File: src/rtl/regfile_2r1w_sb.sv
// Register file with two registered read ports, one write port, optional
// write-to-read bypass, optional hardwired zero register, a per-entry busy
// scoreboard and a post-reset clear sweep that zeroes every entry.
module regfile_2r1w_sb #(
   parameter int ADDRESS_LEN = 4,
   parameter int DATA_LEN    = 16,
   parameter int ZERO_REG    = 1,
   parameter int BYPASS      = 1
) (
   input  logic                   clk,
   input  logic                   rst,
   input  logic [ADDRESS_LEN-1:0] rd0_addr,
   input  logic [ADDRESS_LEN-1:0] rd1_addr,
   output logic [DATA_LEN-1:0]    rd0_data,
   output logic [DATA_LEN-1:0]    rd1_data,
   output logic                   rd0_busy,
   output logic                   rd1_busy,
   input  logic                   wr_en,
   input  logic [ADDRESS_LEN-1:0] wr_addr,
   input  logic [DATA_LEN-1:0]    wr_data,
   input  logic                   busy_set,
   input  logic [ADDRESS_LEN-1:0] busy_addr,
   output logic                   init_done
);

   localparam int DEPTH = 2 ** ADDRESS_LEN;
   localparam int CNT_W = ADDRESS_LEN + 1;

   typedef enum logic {
      ST_CLEAR = 1'b0,
      ST_READY = 1'b1
   } state_t;

   state_t                                state_q, state_d;
   logic [CNT_W-1:0]                      cnt_q, cnt_d, cnt_next;
   logic [DEPTH-1:0]                      busy_q, busy_d;
   logic [DATA_LEN-1:0]                   mem_q [DEPTH];
   logic [DATA_LEN-1:0]                   mem_d [DEPTH];
   logic [1:0][DATA_LEN-1:0]              rd_data_q, rd_data_d;
   logic [1:0]                            rd_busy_q, rd_busy_d;
   logic                                  init_done_q, init_done_d;
   logic [1:0][ADDRESS_LEN-1:0]           rd_addr;
   logic                                  wr_eff;
   logic                                  set_eff;

   // True when the address names the hardwired zero entry.
   function automatic logic is_zero_reg(input logic [ADDRESS_LEN-1:0] addr);
      return (ZERO_REG != 0) && (addr == '0);
   endfunction

   assign rd_addr[0] = rd0_addr;
   assign rd_addr[1] = rd1_addr;

   // Qualified write/busy-set requests: ignored during the sweep and on r0.
   always_comb begin
      wr_eff  = (state_q == ST_READY) && wr_en    && !is_zero_reg(wr_addr);
      set_eff = (state_q == ST_READY) && busy_set && !is_zero_reg(busy_addr);
   end

   // Sweep sequencing: the counter carries one spare bit so terminal count
   // shows up as the MSB of the incremented value instead of a wrap to 0.
   always_comb begin
      cnt_next    = cnt_q + CNT_W'(1);
      state_d     = state_q;
      cnt_d       = cnt_q;
      init_done_d = init_done_q;
      if (state_q == ST_CLEAR) begin
         cnt_d = cnt_next;
         if (cnt_next[ADDRESS_LEN]) begin
            state_d     = ST_READY;
            init_done_d = 1'b1;
         end
      end
   end

   // Scoreboard update: a write retires its entry, a new issue re-marks it;
   // issue is applied last so it wins on a same-address collision.
   always_comb begin
      busy_d = busy_q;
      if (state_q == ST_CLEAR) begin
         busy_d = '0;
      end else begin
         if (wr_eff)  busy_d[wr_addr]   = 1'b0;
         if (set_eff) busy_d[busy_addr] = 1'b1;
      end
   end

   // Storage update: the sweep zeroes one entry per cycle, then normal writes.
   always_comb begin
      mem_d = mem_q;
      if (state_q == ST_CLEAR) begin
         mem_d[cnt_q[ADDRESS_LEN-1:0]] = '0;
      end else if (wr_eff) begin
         mem_d[wr_addr] = wr_data;
      end
   end

   // Read ports: array lookup with optional same-cycle forwarding of the
   // write data and of the busy set/clear; outputs held at 0 during the sweep.
   always_comb begin
      for (int p = 0; p < 2; p++) begin
         rd_data_d[p] = '0;
         rd_busy_d[p] = 1'b0;
         if ((state_q == ST_READY) && !is_zero_reg(rd_addr[p])) begin
            rd_data_d[p] = mem_q[rd_addr[p]];
            rd_busy_d[p] = busy_q[rd_addr[p]];
            if (BYPASS != 0) begin
               if (wr_eff && (wr_addr == rd_addr[p])) begin
                  rd_data_d[p] = wr_data;
                  rd_busy_d[p] = 1'b0;
               end
               if (set_eff && (busy_addr == rd_addr[p])) begin
                  rd_busy_d[p] = 1'b1;
               end
            end
         end
      end
   end

   // Control and read-output registers; reset restarts the clear sweep.
   always_ff @(posedge clk) begin
      if (rst) begin
         state_q     <= ST_CLEAR;
         cnt_q       <= '0;
         busy_q      <= '0;
         rd_data_q   <= '0;
         rd_busy_q   <= '0;
         init_done_q <= 1'b0;
      end else begin
         state_q     <= state_d;
         cnt_q       <= cnt_d;
         busy_q      <= busy_d;
         rd_data_q   <= rd_data_d;
         rd_busy_q   <= rd_busy_d;
         init_done_q <= init_done_d;
      end
   end

   // Entry storage; not reset, the sweep brings it to a known state.
   always_ff @(posedge clk) begin
      mem_q <= mem_d;
   end

   assign rd0_data  = rd_data_q[0];
   assign rd1_data  = rd_data_q[1];
   assign rd0_busy  = rd_busy_q[0];
   assign rd1_busy  = rd_busy_q[1];
   assign init_done = init_done_q;

endmodule

File: config.mk
export PLATFORM = ihp-sg13g2
export DESIGN_NAME = regfile_2r1w_sb
export DESIGN_NICKNAME = d
export VERILOG_FILES = /design/src/rtl/regfile_2r1w_sb.sv
export SDC_FILE = /design/constraint.sdc
export NUM_CORES = 1
export LEC_CHECK = 0
export ABC_AREA = 1
export BUFFER_PORTS_ARGS = -buffer_cell sg13g2_buf_2
export CORE_MARGIN = 20
export CORE_UTILIZATION = 25
export CTS_CLUSTER_SIZE = 4
export DETAILED_ROUTE_END_ITERATION = 12
export PLACE_DENSITY = 0.39
export SYNTH_ARGS = -nofsm -noshare
export SYNTH_HDL_FRONTEND = slang
export SYNTH_SLANG_ARGS = --single-unit
File: constraint.sdc
create_clock -name clk -period 3.8 [get_ports clk]
set_clock_uncertainty 0.1 [all_clocks]
set_input_delay 0 -clock clk [delete_from_list [all_inputs] [get_ports clk]]
set_output_delay 0 -clock clk [all_outputs]
set_load 0.02 [all_outputs]
==> summary by stage, run 1 <==
Timing
The worst pin sits at a relative slew slack of 64.9%. The number of max-fanout violations in the final report is 1. The number of failing setup endpoints in the final timing report is 0. The post-route minimum period is 2350 ps. The hold violation count in the final report is 0. Setup repair after global routing left no endpoint under its margin. The actual slew at the worst max-slew pin is 880 ps. The worst path meets setup with 1450 ps of slack.

The maximum operating frequency is 425 MHz. Of the available clock period, the critical path in the final layout requires 62.0%. The summed negative setup slack over all endpoints is 0 ps. The number of slew-limit violations in the final report is 0.

Floorplan
The floorplan step defined a die boundary enclosing 162,000 um2. For this configuration, the core starts out at a cell density of 25.3%. The count of pins on the block boundary is 71. The tapcell count is 0. The total core area is 130,000 um2.

The number of rows in the core area is 95. The die span in y is 402 um. Measured along the x axis, the die boundary spans 402 um.

Logic synthesis
Yosys attributes the largest share of cell area to sg13g2_dfrbpq_1 47%, sg13g2_nand2_1 12%, sg13g2_o21ai_1 11%. The number of different library cells in the post-synthesis netlist is 33. The complex-gate fraction of the synthesized area is 18.7%. The area fraction of the dominant cell type after synthesis is 46.5%.

The cell taking the most area after synthesis is sg13g2_dfrbpq_1. After Yosys synthesis, XOR and XNOR cells account for 0.752% of the synthesized area. The area fraction in and, or, nand and nor cells after synthesis is 22.2%. The netlist area before placement is 32,800 um2.

For this run, the number of Yosys warnings is 1. After synthesis, the largest family of logic cells by area is simple AND/OR/NAND/NOR gates. The gate count after technology mapping is 2,325. The synthesized design contains 312 register bits.

Multiplexer cells account for 0.166% of the synthesized area. The mean area per synthesized cell is 14.1 um2. The share of the Yosys chip area taken by registers is 46.5%. The most common cell in the synthesized netlist is sg13g2_nand2_1. Counting instances in the post-synthesis netlist gives the leading cell types as 554 x sg13g2_nand2_1, 400 x sg13g2_o21ai_1, 312 x sg13g2_dfrbpq_1. The dominant register cell in the synthesized netlist is sg13g2_dfrbpq_1.

Hold path
The worst hold path passes through 4 cells. In this run the most critical hold path is launched from rd0_addr[3]. The classification of the worst-slack hold path is input port to flip-flop.

Setup path
For flop-to-flop paths, the worst setup slack is 1450 ps. The worst setup path is of the flip-flop to flip-flop kind. The element type at the critical path end is a flip-flop. The maximum fanout encountered on the critical timing path is 8. The source of the critical timing path is state_q. The signal arrival time at the worst endpoint is 2460 ps. The critical register-to-register path endpoint is mem_q[214]. The origin of the critical flop-to-flop path is state_q.

The most critical setup path has its endpoint at mem_q[214]. The required time of the critical path is 3900 ps. The startpoint type of the worst setup path is a flip-flop. The worst register-to-register path has a depth of 9.

Layout
In the final layout, the share of cells above drive strength 1 is 7.37%. Fill cells in the final layout number 8,886. From synthesis to final layout, the design area changed by 20.6%.

The multi-input combinational cells in the finished layout cover a total of 13,700 um2. The repair_antennas step left the layout with diodes totalling 0. Cells fill 30.5% of the core in the end. The finished layout cell area is 39,600 um2. The number of nets in the finished design is 2,885. The area used by sequential logic in the layout is 15,300 um2.

GRT
For this run, global-route usage on Metal3 was measured as 15.5%. The via count of the first global-routing pass was 17,694. Global routing consumed, on the Metal2 layer, 20.4% of the routing resources. The wire length of the first global-routing pass is 154,000 um. The initial antenna violation count was 1.

The total overflow reported by the global router is 0. Entering global routing, the biggest net connects 17 pins. The global routing usage on Metal4 is 0.148%. The layer carrying the most global-route usage is Metal2. Global routing used 8.92% of the available tracks.

Clocking
The clock slew seen by the registers of the worst setup and hold paths is 20 ps. The number of cells upsized or downsized after cts is 0. The number of clock sinks is 312. The largest buffer count on any clock path is 3. The hold-fix buffer count after cts is 32. The TritonCTS clock tree is done. The root buffer cell chosen for the clock tree is sg13g2_buf_16. Post-CTS timing repair inserted 0 buffers for setup. The later-pin clock latency in the skew report is 340 ps. Buffers inserted during clock tree synthesis total 95.

The H-tree depth is 4.

Drt
The final layout contains routed wiring with a total length of 111,000 um. The detail route stage leaves a number of antenna-violating nets equal to 0. The detailed-route wire length per cell is 38.8 um.

The DRC violations left is 0. The wire length on Metal2 is 53,500 um. The number of vias in the routed layout is 17,284.

After the first detailed-routing iteration, the DRC count stood at 806. For this run, the detailed router's first-pass iteration total came to 4. The vias per cell is 6.07. The wire length on Metal3 is 52,900 um.

The routed design uses 3930 um of Metal4 wire.

Placed design
The post-placement cell area is 34,700 um2. Input and output buffers added on the ports amount to 70. At the end of routability-driven placement, the weighted congestion stood at 0.472. Detailed placement finished with a half-perimeter wire length of 85,300 um. OpenSTA, run right after detailed placement, puts the worst setup slack at 1500 ps.

Run
The number of max-cap violations is 0.

Pwr
The power per standard cell area is 269 nW/um2. The maximum vdd drop is 15,700 uV. Overall power consumption after layout is estimated at 10.7 mW. The leakage power summed over all cells is 5810 nW.

Status
The flow ran to the end, but the final reports show violations. The final reports fail on fanout limit.
[how the worst min path moves through the flow]
stage / to
2_1_floorplan: rd0_data[1]
3_3_place_gp: init_done
3_5_place_dp: init_done
4_1_cts: rd_busy_q[0]
5_1_grt: mem_q[32]
6_report: rd_busy_q[0]
[registers in the layout, summed over array words and instances, names as in the netlist]
| signal | cells |
|---|---|
| busy_q | 15 |
| cnt_q | 5 |
| init_done | 1 |
| mem_q | 256 |
| rd0_data | 16 |
| rd1_data | 16 |
| rd_busy_q | 2 |
| state_q | 1 |
[per-layer routing]
metal,vias up,part of all wire [%]
Metal1,8600,-
Metal2,8160,48
Metal3,512,48
Metal4,12,3.6
Metal5,-,0.29
[report_power, final]
| group | switching [mW] | internal, mW |
|---|---|---|
| combinational | 0.552 | 0.214 |
| clock | 1.44 | 3.69 |
| sequential | 0.0749 | 4.68 |
| total | 2.07 | 8.58 |
[placed cells by master, fill, tap and decap left out, types with 33 or more instances in the layout]
cell type,instances
sg13g2_a21oi_1,182
sg13g2_a22oi_1,62
sg13g2_buf_1,215
sg13g2_buf_16,97
sg13g2_buf_2,73
sg13g2_dfrbpq_1,312
sg13g2_inv_1,189
sg13g2_nand2_1,554
sg13g2_nand2b_1,33
sg13g2_nand3_1,126
sg13g2_nor2_1,119
sg13g2_o21ai_1,400
sg13g2_tiehi,312
[stage by stage]
stage	cells	hold WS (ps)
final	2849	32.8
after global routing	2849	59.7
after CTS	2849	26.4
after detailed placement	2720	113
after global placement	2720	115
after floorplan	2636	10.2
[worst max-delay path, stage by stage (launching register included)]
cell	delay, ps
sg13g2_dfrbpq_1	250
sg13g2_nand2_2	110
sg13g2_nor3_2	90
sg13g2_dlygate4sd3_1	430
sg13g2_nand2_2	110
sg13g2_nor2b_1	470
sg13g2_buf_1	250
sg13g2_buf_1	250
sg13g2_nand2_1	100
sg13g2_o21ai_1	50
[cell type report]
| type | count | area share (%) |
|---|---|---|
| clock buffer | 97 | 11.1 |
| multi-input combinational | 1600 | 34.6 |
| tie | 312 | 5.72 |
| timing repair buffer | 320 | 6.93 |
| sequential | 312 | 38.6 |
| inverter | 208 | 3.00 |
[cells by family after synthesis]
family | count (synthesis)
buffers and inverters | 412
AO/OA/AOI/OAI | 658
AND/OR/NAND/NOR | 922
multiplexers | 3
flip-flops | 312
other | 1
XOR/XNOR | 17
Note: power is estimated with default switching activity, not from simulation.
==> run 2: changes to the inputs <==
==> constraint.sdc (replaced) <==
create_clock -name clk -period 2.3 [get_ports clk]
set_clock_uncertainty 0.1 [all_clocks]
set_input_delay 0 -clock clk [delete_from_list [all_inputs] [get_ports clk]]
set_output_delay 0 -clock clk [all_outputs]
set_load 0.02 [all_outputs]
==> run 2 against run 1 <==
- the run still ends with fanout limit unresolved
- die area did not move
- worst hold slack gained 38 ps
- via count up 1.5%
- cell count rose by 1.6%
- largest cell class unchanged
- largest power group unchanged
==> summary by stage, run 2 (synthesis results as in run 1) <==
Layout
The number of flip-flops under the largest register name is 256. The number of antenna cells inserted is 0. mem_q holds more flip-flops than any other register. In the layout the commonest cells are 554 x sg13g2_nand2_1, 400 x sg13g2_o21ai_1, 312 x sg13g2_dfrbpq_1, 312 x sg13g2_tiehi, 221 x sg13g2_buf_1. The number of standard cells in the layout, taps in and fillers out is 2,896. The leading cell type in the layout, fill and taps excluded is sg13g2_nand2_1. In the final design database the tool counted 2,932 nets. The area growth from synthesis to layout is 22.0%. Of the cells placed in the final design, the portion with a size suffix greater than 1 is 8.67%.

Setup path
The startpoint type of the worst setup path is an input port. Of all nets on the critical path, the largest fanout is 8. In this run the worst setup path terminates at rd1_data[11]. STA puts the critical path data required time at 2410 ps. In this run the critical register-to-register path is launched from state_q.

The setup path with the least slack is of type input port to flip-flop. Data on the critical path arrives at its endpoint at 2060 ps. The register-to-register setup slack is 370 ps. The critical register-to-register path endpoint is busy_q[1]. Measured in cells, the most critical reg-to-reg path has a length of 8. The source of the critical timing path is rd1_addr[1]. The worst setup path is captured at a flip-flop.

Clocking
Counting the buffers created by CTS gives 95. TritonCTS built the clock tree. CTS placed an instance of sg13g2_buf_16 at the clock tree root. The clock slew seen by the registers of the worst setup and hold paths is 20 ps. The setup fix buffers added after clock tree synthesis is 0. CTS built an H-tree with a depth of 4.

The later-pin clock latency in the skew report is 330 ps. The number of cells upsized or downsized after cts is 0. The largest buffer count on any clock path is 3. The number of clock sinks is 312.

Placed design
The final estimated routing congestion in global placement is 0.500. OpenSTA, run right after detailed placement, puts the worst setup slack at 294 ps. The HPWL reported at the end of detailed placement is 85,600 um. Port buffering added 70 buffers. Including well taps, the total number of placed cells is 2,767.

Floorplan
Measured along the y axis, the die boundary spans 402 um. For this configuration, the core starts out at a cell density of 25.3%. The total core area is 130,000 um2. The count of pins on the block boundary is 71.

The tapcell count is 0. The horizontal die dimension is 402 um. The floorplan has 95 rows.

The die area is 162,000 um2.

Drt
The vias per cell is 6.06. The detailed-route wire length per cell is 37.8 um. In the routed design, unresolved DRC markers number 0. For this block, the routed nets add up to 109,000 um of wire.

In the final routing, the length of wire on Metal2 measures 52,800 um. The remaining antenna violation count is 0. The number of vias in the routed layout is 17,550. The number of iterations in the first detailed-routing pass is 5. After the first detailed-routing iteration, the DRC count stood at 1,023. In the detailed route, the total length drawn on Metal4 is 4500 um.

The wire length on Metal3 is 51,600 um.

Pwr
The internal portion of total power is 14.2 mW. The power share of the clock group is 48.1%. The fraction of power spent switching nets is 19.4%. Summed over all nets, the switching power comes to 3.43 mW. The maximum vdd drop is 13,500 uV.

Combinational cells account for 7.4% of the total power. Power spread over the standard cell area amounts to 440 nW/um2. Of the total power, registers draw 44.5%. The leakage power summed over all cells is 5780 nW.

GRT
The initial antenna violation count is 0. The wire length of the first global-routing pass is 153,000 um. The via count of the first global-routing pass is 17,943. Global routing used 8.81% of the available tracks.

Entering global routing, the biggest net connects 17 pins. Summed over all layers, the global routing overflow is 0.

Hold path
The classification of the worst-slack hold path is input port to flip-flop.

Timing
The maximum operating frequency is 514 MHz. The worst path needs 1950 ps of the cycle, external delays included. Setup repair after global routing left no endpoint under its margin.

The actual slew at the worst max-slew pin is 686 ps. The worst-case setup margin in the final layout is 353 ps. The number of max-fanout violations in the final report was 1.

The number of slew-limit violations in the final report is 0. The summed negative setup slack over all endpoints is 0 ps. The hold violation count in the final report came to 0. The final critical-path share of the clock period is 84.6%.

Setup violations remaining at the end of the flow were counted as 0. The normalized max-slew margin is 72.7%.

Status
The final reports fail on fanout limit. The flow ran to the end, but the final reports show violations.

Run
Across the run, the number of max-cap violations was 0.
[run 2: worst max-delay path: stages]
cell                  delay (ps)
sg13g2_dlygate4sd3_1         360
sg13g2_buf_2                 140
sg13g2_nor2_1                490
sg13g2_buf_2                 290
sg13g2_buf_2                 180
sg13g2_buf_1                 130
sg13g2_a21oi_1                80
sg13g2_nand3_1                60
sg13g2_nand3b_1              120
sg13g2_nor2_1                130
sg13g2_nor2b_1                60
[run 2: layer usage]
layer | vias up | global-route usage [%] | part of all wire, %
Metal5 | - | 0.0886 | 0.41
Metal4 | 33 | 0.441 | 4.1
Metal3 | 500 | 15.1 | 47
Metal2 | 8318 | 20.1 | 48
Metal1 | 8699 | - | -
[run 2: layout make-up]
class	count	area [um2]
inverters	208	1190
multi-input cells	1600	13700
repair buffers	367	3210
flip-flops and latches	312	15300
clock buffers	97	4400
fillers	8879	89900
tie cells	312	2260
[run 2: worst min-delay path by stage]
| stage | slack, ps | cells past startpoint | to | start |
|---|---|---|---|---|
| 6_report | 70 | 5 | rd_busy_q[1] | rd1_addr[0] |
| 5_1_grt | 20 | 4 | mem_q[229] | wr_addr[2] |
| 4_1_cts | 3 | 4 | mem_q[229] | wr_addr[2] |
| 3_5_place_dp | 110 | 2 | cnt_q[3] | rst |
| 3_3_place_gp | 120 | 2 | init_done | rst |
| 2_1_floorplan | 10 | 2 | rd0_data[1] | wr_data[1] |
[run 2: stage by stage]
step	cell area [um2]	hold WS, ps	utilization [%]	power [mW]
detailed placement	35100	114	27.0	9.16
global route	40100	22.4	30.8	18.2
floorplan	35100	10.2	-	8.71
CTS	40100	3.31	30.8	17.7
finish	40100	70.7	30.8	17.6
global placement	35100	119	27.0	9.16
[run 2: power groups by stage]
stage	registers, mW	logic, mW	clock network (mW)
3_3_place_gp	7.90	1.26	0
4_1_cts	7.85	1.29	8.56
5_1_grt	7.87	1.46	8.83
2_1_floorplan	7.86	0.852	0
6_report	7.85	1.30	8.48
3_5_place_dp	7.90	1.26	0
[run 2: what timing repair did]
| action | CTS | global route |
|---|---|---|
| setup endpoints to repair | 0 | 0 |
| hold endpoints to repair | 149 | 0 |
| hold buffers | 32 | 0 |
==> run 3: changes to the inputs <==
==> constraint.sdc (replaced) <==
create_clock -name clk -period 1.95 [get_ports clk]
set_clock_uncertainty 0.1 [all_clocks]
set_input_delay 0 -clock clk [delete_from_list [all_inputs] [get_ports clk]]
set_output_delay 0 -clock clk [all_outputs]
set_load 0.02 [all_outputs]
==> run 3 against run 2 <==
- critical path depth shrank 5
- critical endpoint is now busy_q[5]
- sequential share of layout area fell by 0.27 points
- sequential cell count is the same
- largest cell class unchanged
- the run still ends with fanout limit unresolved
- largest power group unchanged
- first-iteration DRC count increased by 4.1%
==> summary by stage, run 3 (synthesis results as in run 1) <==
Status
The run finished, with violations left. The final reports fail on fanout limit.

GRT
Summed over all layers, the global routing overflow is 0. The pin count of the biggest net entering global routing is 17. The total track usage is 8.89%.

The first global-routing pass estimated 153,000 um of wire. The initial antenna violation count was 0. The via count of the first global-routing pass is 17,586.

Drt
After detailed routing, the number of remaining DRC violations is 0. The number of iterations in the first detailed-routing pass is 5. The Metal4 layer wire length in the routed design is 4200 um. In the final routing, the length of wire on Metal2 measures 54,400 um.

After the first detailed-routing iteration, the DRC count stood at 1,065. Wire segments on Metal3 add up to 52,100 um in the final route. Summed over all layers, the routed wires come to 111,000 um.

The detailed router placed 17,561 vias in this run. Dividing the detail-routed via count by the number of cells gives 6.05. Once detail routing completed, the nets flagged for antenna violations numbered 0.

The detailed-route wire length per cell is 38.1 um.

Timing
The worst path needs 1820 ps of the cycle, external delays included. After routing, the total negative slack on setup checks comes to 0 ps. The number of max-fanout violations in the final report is 1. The normalized max-slew margin is 67.3%.

Dividing the final minimum period by the clock period gives 93.5%. At the pin with the least slew margin, the transition time is 821 ps. The number of failing setup endpoints in the final timing report is 0. The hold violation count in the final report was 0. The number of slew-limit violations in the final report came to 0. Setup repair after global routing left no endpoint under its margin. Static timing analysis puts the maximum clock frequency at 548 MHz.

Floorplan
The count of pins on the block boundary is 71. The die covers 162,000 um2. The tapcell count is 0. The floorplan step set the die width to 402 um.

The effective utilization at floorplan is 25.3%. In this run the standard cell core region covers 130,000 um2. The number of rows in the core area is 95. Measured along the y axis, the die boundary spans 402 um.

Setup path
The origin of the critical flop-to-flop path is state_q. The signal arrival time at the worst endpoint is 1940 ps. STA classifies the critical path endpoint as a flip-flop. The startpoint type of the worst setup path is a flip-flop. The type of the setup path with the least slack is flip-flop to flip-flop. The most critical setup path has its startpoint at state_q. The maximum fanout encountered on the critical timing path is 7. The required time of the critical path is 2060 ps.

Clocking
The H-tree depth is 4. The largest buffer count on any clock path is 3. Clock tree synthesis inserted a total of 95 buffers.

In this run, post-CTS repair resized a total of 0 instances. Clock-pin slew was measured on the worst setup and hold paths at 20 ps. The TritonCTS clock tree is done. The number of clock sinks is 312.

The later pin in the worst-skew pair is clocked with a latency of 340 ps. The clock tree root buffer cell is sg13g2_buf_16.

Layout
The number of flip-flops under the largest register name is 256. Cells with a size suffix above 1 make up 9.78% of the layout. The area added between synthesis and finish is 22.9%. For this run, the post-layout net count is 2,940.

The library cell used most frequently in the layout, excluding fill and tap cells, is sg13g2_nand2_1. The register ranked first by flip-flop count is mem_q. In the final layout, the multi-input gates occupy 13,700 um2. The fill cell instance count of the final layout is 8,887. The number of antenna cells inserted is 0. After routing the design area is 40,400 um2. In the layout the commonest cells are 554 x sg13g2_nand2_1, 400 x sg13g2_o21ai_1, 312 x sg13g2_dfrbpq_1, 312 x sg13g2_tiehi, 195 x sg13g2_buf_1. The sequential cells in the finished layout cover a total of 15,300 um2.

Hold path
The classification of the worst-slack hold path is input port to flip-flop. In this run the most critical hold path is launched from rd0_addr[3].

Pwr
Power spread over the standard cell area amounts to 517 nW/um2. The sum of internal, switching and leakage power is 20.9 mW. The maximum vdd drop is 9260 uV.

For this design the static power due to leakage is 5760 nW.

Placed design
The wire-length estimate of the detail-placed layout is 86,400 um. The final estimated routing congestion in global placement is 0.489. The port buffer count is 70. After detailed placement, the total cell area comes to 35,400 um2.

Run
The tool flagged a number of max-cap violations equal to 0.
## run 3: cell count changes in the layout (fill, tap and decap cells not counted)
cell,previous run,this run
sg13g2_buf_8,1,9
sg13g2_buf_2,107,124
sg13g2_buf_4,6,14
sg13g2_dlygate4sd3_1,32,33
sg13g2_buf_1,221,195
## run 3: path summary, 6_finish.rpt
kind / end / cells after the start / slack [ps]
worst min register to register: init_done / 2 / 180
worst max-delay path: busy_q[5] / 6 / 130
worst min-delay path: rd0_data[1] / 4 / 60
worst max register to register: busy_q[5] / 6 / 130
## run 3: worst max-delay path, stage by stage, from the launching register on
cell and delay [ps]:
sg13g2_dfrbpq_1 270, sg13g2_nand2_2 140, sg13g2_nor3_2 240, sg13g2_nand2_1 400
sg13g2_a22oi_1 130, sg13g2_dlygate4sd3_1 400, sg13g2_nor2_1 30
## run 3: layout make-up
type	instances	area share, %
tie	312	5.61
inverter	208	2.95
timing repair buffer	375	8.66
sequential	312	37.9
multi-input combinational	1600	34.0
clock buffer	97	10.9
## run 3: what timing repair did
action | 4_1_cts | 5_1_grt
hold buffers | 33 | 0
hold endpoints to repair | 184 | 0
setup buffers | 0 | 0
## run 3: per-stage QoR
step                      utilization (%)  instances  setup WS, ps  hold slack (ps)
final                                31.0       2904           126             57.2
after global routing                 31.0       2904          7.31             18.3
after CTS                            31.0       2904           121             14.7
after detailed placement             27.2       2774           138             87.4
after global placement               27.2       2774           148             90.2
after floorplan                         -       2636           724             10.2
## run 3: where the power goes
part / total [mW] / switching (mW) / internal (mW)
clock network: 10.0 / 2.81 / 7.19
registers: 9.27 / 0.157 / 9.11
logic: 1.58 / 1.10 / 0.474
## run 3: per-layer routing
| metal | up-vias | GRT usage [%] | share of wire [%] |
|---|---|---|---|
| Metal2 | 8315 | 20.5 | 49 |
| Metal3 | 516 | 15.2 | 47 |
| Metal1 | 8718 | - | - |
| Metal5 | - | 0 | 0.092 |
| Metal4 | 12 | 0.384 | 3.8 |
